## src/rtl/param_register_bank.sv

```systemverilog
// rtl/param_register_bank.sv - parameter register bank filled by shift-in or addressed writes
// The whole bank is handed off once every entry holds valid data.
module param_register_bank #(
    parameter int WIDTH = 8,
    parameter int DEPTH = 4,
    localparam int AW = (DEPTH > 2) ? $clog2(DEPTH) : 1
) (
    input  logic                   CLK,
    input  logic                   reset,
    input  logic                   clr,
    input  logic                   mode,
    input  logic [AW-1:0]          addr,
    input  logic [WIDTH-1:0]       D,
    input  logic                   in_valid,
    output logic                   in_ready,
    input  logic                   out_ready,
    output logic                   out_valid,
    output logic [DEPTH*WIDTH-1:0] Q,
    output logic [AW:0]            count
);

    logic [WIDTH-1:0] data_q [DEPTH];
    logic [WIDTH-1:0] data_d [DEPTH];
    logic [DEPTH-1:0] valid_q;
    logic [DEPTH-1:0] valid_d;
    logic             consume;
    logic             accept;
    logic             addr_hit;
    logic [AW:0]      count_c;

    assign out_valid = &valid_q;
    assign in_ready  = !out_valid || out_ready;
    assign consume   = out_valid && out_ready;
    assign accept    = in_valid && in_ready;
    assign addr_hit  = {1'b0, addr} < (AW+1)'(DEPTH);

    // Consume clears the valid bits before the write lands, so a same-edge
    // write always starts a fresh fill.
    always_comb begin
        data_d  = data_q;
        valid_d = consume ? '0 : valid_q;
        if (accept) begin
            if (!mode) begin
                for (int i = DEPTH - 1; i > 0; i--) begin
                    data_d[i] = data_q[i-1];
                end
                data_d[0] = D;
                valid_d   = {valid_d[DEPTH-2:0], 1'b1};
            end else if (addr_hit) begin
                data_d[addr]  = D;
                valid_d[addr] = 1'b1;
            end
        end
        if (clr) begin
            for (int i = 0; i < DEPTH; i++) begin
                data_d[i] = '0;
            end
            valid_d = '0;
        end
    end

    always_ff @(posedge CLK or negedge reset) begin
        if (!reset) begin
            for (int i = 0; i < DEPTH; i++) begin
                data_q[i] <= '0;
            end
            valid_q <= '0;
        end else begin
            data_q  <= data_d;
            valid_q <= valid_d;
        end
    end

    always_comb begin
        count_c = '0;
        for (int i = 0; i < DEPTH; i++) begin
            count_c = count_c + (AW+1)'(valid_q[i]);
        end
    end

    assign count = count_c;

    for (genvar g = 0; g < DEPTH; g++) begin : g_q
        assign Q[g*WIDTH +: WIDTH] = data_q[g];
    end

endmodule

```

## config.mk

```make
export PLATFORM = asap7
export DESIGN_NAME = param_register_bank
export DESIGN_NICKNAME = d
export VERILOG_FILES = /design/src/rtl/param_register_bank.sv
export SDC_FILE = /design/constraint.sdc
export NUM_CORES = 1
export LEC_CHECK = 0
export ABC_AREA = 1
export BUFFER_PORTS_ARGS = -buffer_cell BUFx2_ASAP7_75t_R
export CELL_PAD_IN_SITES_DETAIL_PLACEMENT = 0
export CELL_PAD_IN_SITES_GLOBAL_PLACEMENT = 1
export CORE_MARGIN = 1.5
export CORE_UTILIZATION = 44
export CORNER = WC
export CTS_CLUSTER_DIAMETER = 20
export DETAILED_ROUTE_END_ITERATION = 16
export PLACE_DENSITY = 0.78
export SLEW_MARGIN = 20
export SYNTH_ARGS = -nofsm -noshare
export SYNTH_HDL_FRONTEND = slang
export SYNTH_SLANG_ARGS = --single-unit
```

## constraint.sdc

```tcl
# times in ps, capacitances in fF
create_clock -name CLK -period 432 [get_ports CLK]
set_input_delay 129.6 -clock CLK [delete_from_list [all_inputs] [get_ports CLK]]
set_output_delay 129.6 -clock CLK [all_outputs]
set_load 1 [all_outputs]
```

==> reports/metrics.json, run 1 <==
{
  "synthesis": {
    "post_synth_and_or_nand_nor_area_fraction": 0.339,
    "post_synthesis_register_bit_count": 36,
    "synthTopCellsByArea": "DFFASRHQNx1_ASAP7_75t_R (37%), NAND2x1_ASAP7_75t_R (20%), AOI21x1_ASAP7_75t_R (7.6%)",
    "post_synth.cell_area_avg_sq_um": 0.129,
    "synth_compound_area_frac": 0.192,
    "synth_sequential_area_ratio": 0.371,
    "mappedNetlistArea_sq_um": 36.8,
    "synth_comb_area_leader": "simple AND/OR/NAND/NOR gates",
    "synth_largest_area_cell": "DFFASRHQNx1_ASAP7_75t_R",
    "yosys.area.top_type_share": 0.371,
    "synth-adder-area-share": 0,
    "yosys.area_share.xor_xnor": 0.0131,
    "post_synth_inst_count": 285,
    "synth_cell_type_count": 22,
    "yosysWarningCount": 1
  },
  "setup_path": {
    "crit_arrival_ps": 363,
    "timing.critical_path.mode_cell": "XOR2x2_ASAP7_75t_R",
    "worstPathRequired_ps": 302,
    "worst_path_cell_with_the_longest_stage_delay": "DFFASRHQNx1_ASAP7_75t_R",
    "crit_path_largest_cell_delay_ps": 105,
    "path_type_of_the_worst_setup_path": "reg2out",
    "critical_path.cell_chain": "XOR2x2 > XOR2x2 > XOR2x2 > BUFx3",
    "wp_buf_inv": 1,
    "worst_path_dominant_cell_family": "XOR/XNOR gates",
    "critPathLaunchType": "flop",
    "timing.critical_path.fanout_max": 2,
    "worstSetupEndpointType": "output port"
  },
  "sta": {
    "timing.clock.skew_ps": 7.95,
    "worst_setup_slack_final_ps": -60.1,
    "timing.hold.ws_ps": 65.7,
    "timing.max_slew.rel_slack": 0.472,
    "unrepaired_setup_endpoints_after_global_routing": "yes",
    "timing_max_transition_violations_final": 0,
    "fin_crit_ps": 492,
    "finalHoldViolations": 0,
    "tightest_slew_ps": 169,
    "max_clock_freq_ghz": 2.03,
    "setup-violations-final": 5,
    "finalCritPeriodShare": 1.14
  },
  "clock_tree": {
    "clkSinkCount": 36,
    "tritoncts": "done",
    "insertion_delay_of_the_later_clocked_pin_in_the_worst_skew_pair_ps": 78,
    "cts.clk_slew.worst_paths_ps": 53,
    "cts.root.buffer_cell": "BUFx2_ASAP7_75t_R",
    "numCtsBuffers": 5,
    "clock_path_buffers": 2,
    "cts_htree_levels": 2
  },
  "final_layout": {
    "nNetsFinal": 420,
    "fillerInstances": 514,
    "num_antenna_cells": 0,
    "area.sequential_sq_um": 13.6,
    "final_design_area_no_fill_sq_um": 46.7,
    "final_util": 0.574,
    "multi_input_area_sq_um": 20.0,
    "layout-area-overhead-vs-synth_pct": 26.8,
    "drive_above_1_share": 0.297
  },
  "power": {
    "max-vdd-ir-drop_mv": 1.11,
    "power-per-cell-area_nw_per_um2": 3370,
    "leakage_nw": 454
  },
  "global_routing": {
    "grt_first_pass_wirelength_mm": 1.24,
    "m3_usage": 0.123,
    "globalRoute.busiestLayer": "M2",
    "grt_start_max_net_pins": 37,
    "grt.m2_usage": 0.150,
    "m4_usage": 0.0219,
    "groute.usage.overall": 0.0642,
    "number_of_global_route_vias_before_repair": 2529,
    "gr-total-overflow": 0
  },
  "detailed_routing": {
    "m3_length_um": 369,
    "antenna_violating_nets_post_route": 0,
    "routedLengthm2_um": 305,
    "num_vias": 2725,
    "route.detailed.vias_per_inst": 5.80,
    "postRouteWirelength_um": 767,
    "drc_errors": 0,
    "number_of_drc_markers_in_iteration_0": 68,
    "route.m4.wl_um": 62,
    "route.detailed.wl_per_inst_um": 1.63,
    "firstDrtPassIters": 2
  },
  "placement": {
    "placement.cell_area_sq_um": 45.3,
    "globalplace.congestion": 0.533,
    "dpl_worst_slack_ps": 1.70,
    "numPortBuffers": 52,
    "dp_hpwl_um": 620
  },
  "die": {
    "dieArea_sq_um": 148,
    "design.portCount": 53,
    "chipWidth_um": 12.1,
    "core_area_sq_um": 81.3,
    "floorplan.rows": 33,
    "starting_utilization_of_the_core_area": 0.453,
    "die_h_um": 12.1
  },
  "status": {
    "run_status": "complete, but fails checks",
    "violations": "setup timing"
  },
  "job": {
    "max_cap_violations": 0
  },
  "hold_path": {
    "hold_path_class": "in2async"
  }
}
-- sequential cells by signal (all words and copies together), names as in the netlist --
register	cells
Q	32
valid_q	4
-- logic make-up after synthesis --
group | count (synthesis)
and+or+nand+nor | 128
AOI/OAI and AO/OA | 60
buffers and inverters | 57
DFF | 36
xor gates and xnor gates | 3
other | 1
-- routing by layer --
| metal | vias up | share of wire |
|---|---|---|
| M6 | 0 | 0 |
| M1 | 1090 | - |
| M7 | - | 0 |
| M5 | 0 | 0.039 |
| M3 | 145 | 0.48 |
| M2 | 1459 | 0.40 |
| M4 | 31 | 0.081 |
-- cells in the final DEF, fill, tap and decap left out, types with 8 or more instances in the layout --
master and count:
BUFx2_ASAP7_75t_R 84, NAND2x1_ASAP7_75t_R 83, INVx1_ASAP7_75t_R 42, DFFASRHQNx1_ASAP7_75t_R 36, TIEHIx1_ASAP7_75t_R 36, AOI21x1_ASAP7_75t_R 24
NAND3x1_ASAP7_75t_R 13, OAI21x1_ASAP7_75t_R 13, NOR2x1_ASAP7_75t_R 10, AND3x1_ASAP7_75t_R 10, BUFx3_ASAP7_75t_R 8
-- synth_stat cells --
master,number
AO21x1_ASAP7_75t_R,7
AND2x2_ASAP7_75t_R,7
OA21x2_ASAP7_75t_R,6
AND2x6_ASAP7_75t_R,1
AOI211x1_ASAP7_75t_R,3
INVx1_ASAP7_75t_R,42
NAND3x1_ASAP7_75t_R,13
OAI21x1_ASAP7_75t_R,13
INVx3_ASAP7_75t_R,1
NAND2x1_ASAP7_75t_R,83
NOR2x2_ASAP7_75t_R,4
BUFx2_ASAP7_75t_R,7
TIEHIx1_ASAP7_75t_R,1
OAI22x1_ASAP7_75t_R,7
BUFx3_ASAP7_75t_R,3
BUFx6f_ASAP7_75t_R,2
AND3x1_ASAP7_75t_R,10
NOR2x1_ASAP7_75t_R,10
AOI21x1_ASAP7_75t_R,24
DFFASRHQNx1_ASAP7_75t_R,36
XOR2x2_ASAP7_75t_R,3
INVx2_ASAP7_75t_R,2
-- per-stage QoR --
step                TNS, ps  std cells  power, mW
floorplan                 0        320     0.0962
global placement          0        457      0.113
detailed placement        0        457      0.113
CTS                    -198        467      0.157
global route           -264        470      0.164
finish                 -183        470      0.158
-- where the power goes --
| group | leakage (nW) | switching [mW] | total, mW | internal, mW |
|---|---|---|---|---|
| combinational | 374 | 0.0337 | 0.0575 | 0.0235 |
| sequential | 70.2 | 0.00223 | 0.0563 | 0.0540 |
| clock | 9.90 | 0.0251 | 0.0437 | 0.0186 |
-- path summary, 6_finish.rpt --
kind | start | end | slack (ps) | depth (start not counted)
max in group asynchronous | reset | Q[24] | 317 | 1
min in group CLK | Q[26] | Q[26] | 81 | 1
min | reset | Q[2] | 66 | 1
max reg2reg | valid_q[0] | Q[22] | 10 | 8
min reg2reg | Q[26] | Q[26] | 81 | 1
max | valid_q[1] | count[0] | -60 | 4
-- layout make-up --
class,count,share of cell area
sequential,36,0.292
timing repair buffer,89,0.146
tap,66,0.0412
inverter,45,0.0434
tie,36,0.0337
multi-input combinational,191,0.429
clock buffer,7,0.0137
-- timing repair --
action	CTS	global route
setup buffers	3	3
endpoints found under the setup margin	5	15
gates resized for setup	2	0
pin swaps	2	5
hold buffers	0	0
Power figures use the tool's default switching activity.
==> run 2, diff against run 1 <==
==> constraint.sdc (replaced) <==
# times in ps, capacitances in fF
create_clock -name CLK -period 432 [get_ports CLK]
set_input_delay 129.6 -clock CLK [delete_from_list [all_inputs] [get_ports CLK]]
set_output_delay 129.6 -clock CLK [all_outputs]
set_load 5 [all_outputs]
==> reports/metrics.json, run 2 (synthesis gave the netlist of run 1 again) <==
{
  "status": {
    "run_status": "complete, but fails checks",
    "violations": "setup timing"
  },
  "sta": {
    "timing.max_slew.rel_slack": 0.451,
    "tightest_slew_ps": 176,
    "worst_setup_slack_final_ps": -73.3,
    "unrepaired_setup_endpoints_after_global_routing": "yes",
    "setup-violations-final": 11,
    "timing_max_transition_violations_final": 0,
    "timing.clock.skew_ps": 8.90,
    "finalHoldViolations": 0,
    "finalCritPeriodShare": 1.17,
    "max_clock_freq_ghz": 1.98,
    "fin_crit_ps": 505
  },
  "detailed_routing": {
    "firstDrtPassIters": 2,
    "antenna_violating_nets_post_route": 0,
    "num_vias": 2813,
    "route.detailed.vias_per_inst": 5.81,
    "route.detailed.wl_per_inst_um": 1.68,
    "postRouteWirelength_um": 814,
    "number_of_drc_markers_in_iteration_0": 29,
    "drc_errors": 0
  },
  "setup_path": {
    "worstSetupEndpointType": "output port",
    "critPathLaunchType": "flop",
    "worst_path_cell_with_the_longest_stage_delay": "DFFASRHQNx1_ASAP7_75t_R",
    "crit_arrival_ps": 376,
    "critical_path.cell_chain": "XOR2x2 > XOR2x2 > XOR2x2 > BUFx6f",
    "worstPathRequired_ps": 302,
    "path_type_of_the_worst_setup_path": "reg2out",
    "timing.critical_path.fanout_max": 2,
    "worst_path_dominant_cell_family": "XOR/XNOR gates",
    "wp_buf_inv": 1,
    "crit_path_largest_cell_delay_ps": 108,
    "timing.critical_path.mode_cell": "XOR2x2_ASAP7_75t_R"
  },
  "placement": {
    "dp_hpwl_um": 621,
    "globalplace.congestion": 0.531,
    "numPortBuffers": 52
  },
  "power": {
    "power.switching_fraction": 0.421,
    "power.internal_mw": 0.0991,
    "max-vdd-ir-drop_mv": 1.02,
    "comb_power_share": 0.405,
    "leakage_nw": 531,
    "switchingPower_mw": 0.0724,
    "clkPwrFrac": 0.268,
    "totalPowerFinal_mw": 0.172,
    "power-per-cell-area_nw_per_um2": 3510,
    "power.share.sequential": 0.327
  },
  "final_layout": {
    "largest_register_ffs": 32,
    "fillerInstances": 493,
    "drive_above_1_share": 0.325,
    "layout_common_cells": "NAND2x1_ASAP7_75t_R (82), BUFx2_ASAP7_75t_R (80), INVx1_ASAP7_75t_R (42), DFFASRHQNx1_ASAP7_75t_R (36), TIEHIx1_ASAP7_75t_R (36)",
    "layout_commonest_cell": "NAND2x1_ASAP7_75t_R",
    "final_util": 0.603,
    "num_antenna_cells": 0,
    "nNetsFinal": 433,
    "layout-area-overhead-vs-synth_pct": 33.3
  },
  "clock_tree": {
    "clock_path_buffers": 2,
    "cts_hold_buffers": 0,
    "clkSinkCount": 36,
    "insertion_delay_of_the_later_clocked_pin_in_the_worst_skew_pair_ps": 80,
    "cts_htree_levels": 2,
    "tritoncts": "done",
    "cts.clk_slew.worst_paths_ps": 58,
    "cts.root.buffer_cell": "BUFx2_ASAP7_75t_R",
    "numCtsBuffers": 5
  },
  "global_routing": {
    "number_of_global_route_vias_before_repair": 2658,
    "groute.usage.overall": 0.0664,
    "grt_start_max_net_pins": 37,
    "gr-total-overflow": 0,
    "grt_first_pass_wirelength_mm": 1.28
  },
  "die": {
    "chipWidth_um": 12.1,
    "floorplan.rows": 33,
    "starting_utilization_of_the_core_area": 0.453,
    "core_area_sq_um": 81.3,
    "design.portCount": 53,
    "dieArea_sq_um": 148,
    "die_h_um": 12.1
  },
  "hold_path": {
    "hold_path_class": "in2async"
  },
  "job": {
    "max_cap_violations": 0
  }
}
-- run 2: changes by cell type in the layout (fill, tap and decap cells not counted), sizes merged --
cell	delta
BUF	+12
INV	+2
-- run 2: worst paths after layout --
path | startpoint | end | slack, ps | cells past startpoint
worst max-delay path | valid_q[0] | count[0] | -73 | 4
max in group asynchronous | reset | Q[23] | 315 | 1
min in group CLK | Q[29] | Q[29] | 82 | 1
worst max register to register | valid_q[0] | valid_q[3] | -2 | 9
worst min register to register | Q[29] | Q[29] | 82 | 1
worst min-delay path | reset | Q[1] | 63 | 1
-- run 2: per-stage QoR --
step                setup TNS, ps  worst slack [ps]  cell area (sq um)  hold WS [ps]  cells
CTS                          -586             -75.9               47.9          82.2    474
global placement                0              5.73               45.6          83.4    460
floorplan                       0              14.5               38.3          79.9    320
detailed placement              0             0.918               45.6          83.3    460
global route                 -566             -88.3               49.1          62.7    484
finish                       -240             -73.3               49.1          63.0    484
-- run 2: area by class of cell --
cell class	instances	area [sq um]	share of cell area
sequential	36	13.6	0.278
tie	36	1.57	0.0321
clock inverter	2	0.160	0.00327
timing repair buffer	102	8.88	0.181
clock buffer	6	0.569	0.0116
tap	66	1.92	0.0392
multi-input combinational	191	20.3	0.413
inverter	45	2.03	0.0413
-- run 2: metal layers --
layer  wire, um  GRT usage  vias up
M7            0          0        -
M6            0          0        0
M5           30     0.0179        0
M4           70     0.0217       31
M3          386      0.131      148
M2          327      0.153     1518
M1            -          -     1116
-- run 2: worst reg2reg max path, delay by kind of cell, from the launching register on --
family,cells,stage delay (ps)
flops,1,102
buf+inv,3,106
simple gates,5,143
compound gates,1,66
-- run 2: what timing repair did --
item | CTS | global route
setup endpoints to repair | 5 | 41
pin swaps | 23 | 9
gates resized for setup | 32 | 6
setup buffers | 6 | 11
hold endpoints to repair | 0 | 0
-- run 2: power groups by stage --
| stage | sequential, mW | combinational (mW) | clock [mW] |
|---|---|---|---|
| 4_1_cts | 0.0563 | 0.0673 | 0.0475 |
| 3_3_place_gp | 0.0579 | 0.0642 | 0 |
| 6_report | 0.0563 | 0.0696 | 0.0461 |
| 5_1_grt | 0.0566 | 0.0731 | 0.0497 |
| 2_1_floorplan | 0.0581 | 0.0461 | 0 |
| 3_5_place_dp | 0.0580 | 0.0642 | 0 |
==> run 3, diff against run 2 <==
--- a/config.mk
+++ b/config.mk
@@ -19,3 +19,4 @@
 export SYNTH_ARGS = -nofsm -noshare
 export SYNTH_HDL_FRONTEND = slang
 export SYNTH_SLANG_ARGS = --single-unit
+export TNS_END_PERCENT = 5
==> reports/metrics.json, run 3 (synthesis gave the netlist of run 1 again) <==
{
  "status": {
    "run_status": "complete, but fails checks",
    "violations": "setup timing"
  },
  "detailed_routing": {
    "route.detailed.wl_per_inst_um": 1.64,
    "route.detailed.vias_per_inst": 5.75,
    "drc_errors": 0,
    "antenna_violating_nets_post_route": 0,
    "number_of_drc_markers_in_iteration_0": 31,
    "firstDrtPassIters": 2,
    "postRouteWirelength_um": 766,
    "num_vias": 2692
  },
  "sta": {
    "finalCritPeriodShare": 1.18,
    "max_clock_freq_ghz": 1.96,
    "fin_crit_ps": 511,
    "timing.clock.skew_ps": 8.98,
    "timing.max_slew.rel_slack": 0.454,
    "tightest_slew_ps": 175,
    "worst_setup_slack_final_ps": -78.8,
    "setup-violations-final": 5,
    "unrepaired_setup_endpoints_after_global_routing": "yes",
    "timing_max_transition_violations_final": 0,
    "timing.setup.tns_ps": -242,
    "finalHoldViolations": 0
  },
  "final_layout": {
    "nNetsFinal": 417,
    "final_util": 0.574,
    "layout-area-overhead-vs-synth_pct": 26.7,
    "largest_register_ffs": 32,
    "drive_above_1_share": 0.296,
    "layout_common_cells": "NAND2x1_ASAP7_75t_R (82), BUFx2_ASAP7_75t_R (80), INVx1_ASAP7_75t_R (42), DFFASRHQNx1_ASAP7_75t_R (36), TIEHIx1_ASAP7_75t_R (36)",
    "num_antenna_cells": 0,
    "final_design_area_no_fill_sq_um": 46.7,
    "layout_commonest_cell": "NAND2x1_ASAP7_75t_R"
  },
  "die": {
    "die_h_um": 12.1,
    "design.portCount": 53,
    "chipWidth_um": 12.1,
    "dieArea_sq_um": 148,
    "floorplan.rows": 33,
    "core_area_sq_um": 81.3,
    "starting_utilization_of_the_core_area": 0.453
  },
  "clock_tree": {
    "cts_hold_buffers": 0,
    "clkSinkCount": 36,
    "numCtsBuffers": 5,
    "cts.clk_slew.worst_paths_ps": 59,
    "cts.root.buffer_cell": "BUFx2_ASAP7_75t_R",
    "cts_htree_levels": 2,
    "clock_path_buffers": 2,
    "tritoncts": "done",
    "insertion_delay_of_the_later_clocked_pin_in_the_worst_skew_pair_ps": 81
  },
  "setup_path": {
    "timing.critical_path.fanout_max": 2,
    "path_type_of_the_worst_setup_path": "reg2out",
    "worstSetupEndpointType": "output port",
    "critPathLaunchType": "flop",
    "timing.critical_path.mode_cell": "XOR2x2_ASAP7_75t_R",
    "wp_buf_inv": 1,
    "critical_path.cell_chain": "XOR2x2 > XOR2x2 > XOR2x2 > BUFx6f",
    "worstPathRequired_ps": 302,
    "worst_path_cell_with_the_longest_stage_delay": "DFFASRHQNx1_ASAP7_75t_R",
    "worst_setup_path_startpoint": "valid_q[0]",
    "crit_path_largest_cell_delay_ps": 113,
    "worst_path_dominant_cell_family": "XOR/XNOR gates",
    "crit_arrival_ps": 381,
    "worstReg2RegStart": "valid_q[0]"
  },
  "global_routing": {
    "number_of_global_route_vias_before_repair": 2617,
    "grt_first_pass_wirelength_mm": 1.24,
    "gr-total-overflow": 0,
    "groute.usage.overall": 0.0640,
    "grt_start_max_net_pins": 37
  },
  "placement": {
    "numPortBuffers": 52,
    "placement.cell_area_sq_um": 45.6,
    "globalplace.congestion": 0.531,
    "dp_hpwl_um": 621
  },
  "power": {
    "power-per-cell-area_nw_per_um2": 3610,
    "totalPowerFinal_mw": 0.169,
    "leakage_nw": 461,
    "max-vdd-ir-drop_mv": 1.03
  },
  "hold_path": {
    "hold_path_class": "in2async"
  },
  "job": {
    "max_cap_violations": 0
  }
}
## run 3: cell types whose count changed in the layout (fill, tap and decap cells not counted), sizes merged
cell,before,now
BUF,108,92
## run 3: cell type report
class | instances | area (sq um)
inverter | 45 | 2.03
timing repair buffer | 86 | 6.66
tap | 66 | 1.92
multi-input combinational | 191 | 20.1
tie | 36 | 1.57
fill | 498 | 34.7
clock inverter | 2 | 0.160
clock buffer | 6 | 0.569
sequential | 36 | 13.6
## run 3: stage by stage
step	hold slack (ps)	std cells	setup slack (ps)
6_report	61.6	468	-78.8
5_1_grt	62.7	468	-91.2
4_1_cts	82.2	468	-82.8
3_5_place_dp	83.3	460	0.918
3_3_place_gp	83.4	460	5.73
2_1_floorplan	79.9	320	14.5
## run 3: worst paths after layout
kind / to / slack (ps) / cells after the start
hold / removal: Q[1] / 62 / 1
setup / recovery: count[0] / -79 / 4
min in group CLK: Q[27] / 81 / 1
setup reg to reg: Q[25] / 11 / 7
hold reg to reg: Q[27] / 81 / 1
max in group asynchronous: Q[23] / 316 / 1
## run 3: what timing repair did
action,CTS,global route
gates resized for setup,11,2
setup endpoints to repair,5,30
pin swaps,1,4
endpoints found under the hold margin,0,0
setup buffers,0,0
## run 3: where the power goes
part	internal (mW)	leakage [nW]	switching, mW
clock network	0.0187	11.4	0.0281
logic	0.0235	379	0.0415
registers	0.0539	70.2	0.00228
total	0.0962	461	0.0719
## run 3: per-layer routing
layer / track usage / routed length (um) / vias to the layer above
M6: 0 / 0 / 0
M5: 0.0162 / 27 / 0
M1: - / - / 1085
M7: 0 / 0 / -
M2: 0.148 / 311 / 1446
M3: 0.127 / 363 / 128
M4: 0.0209 / 63 / 33
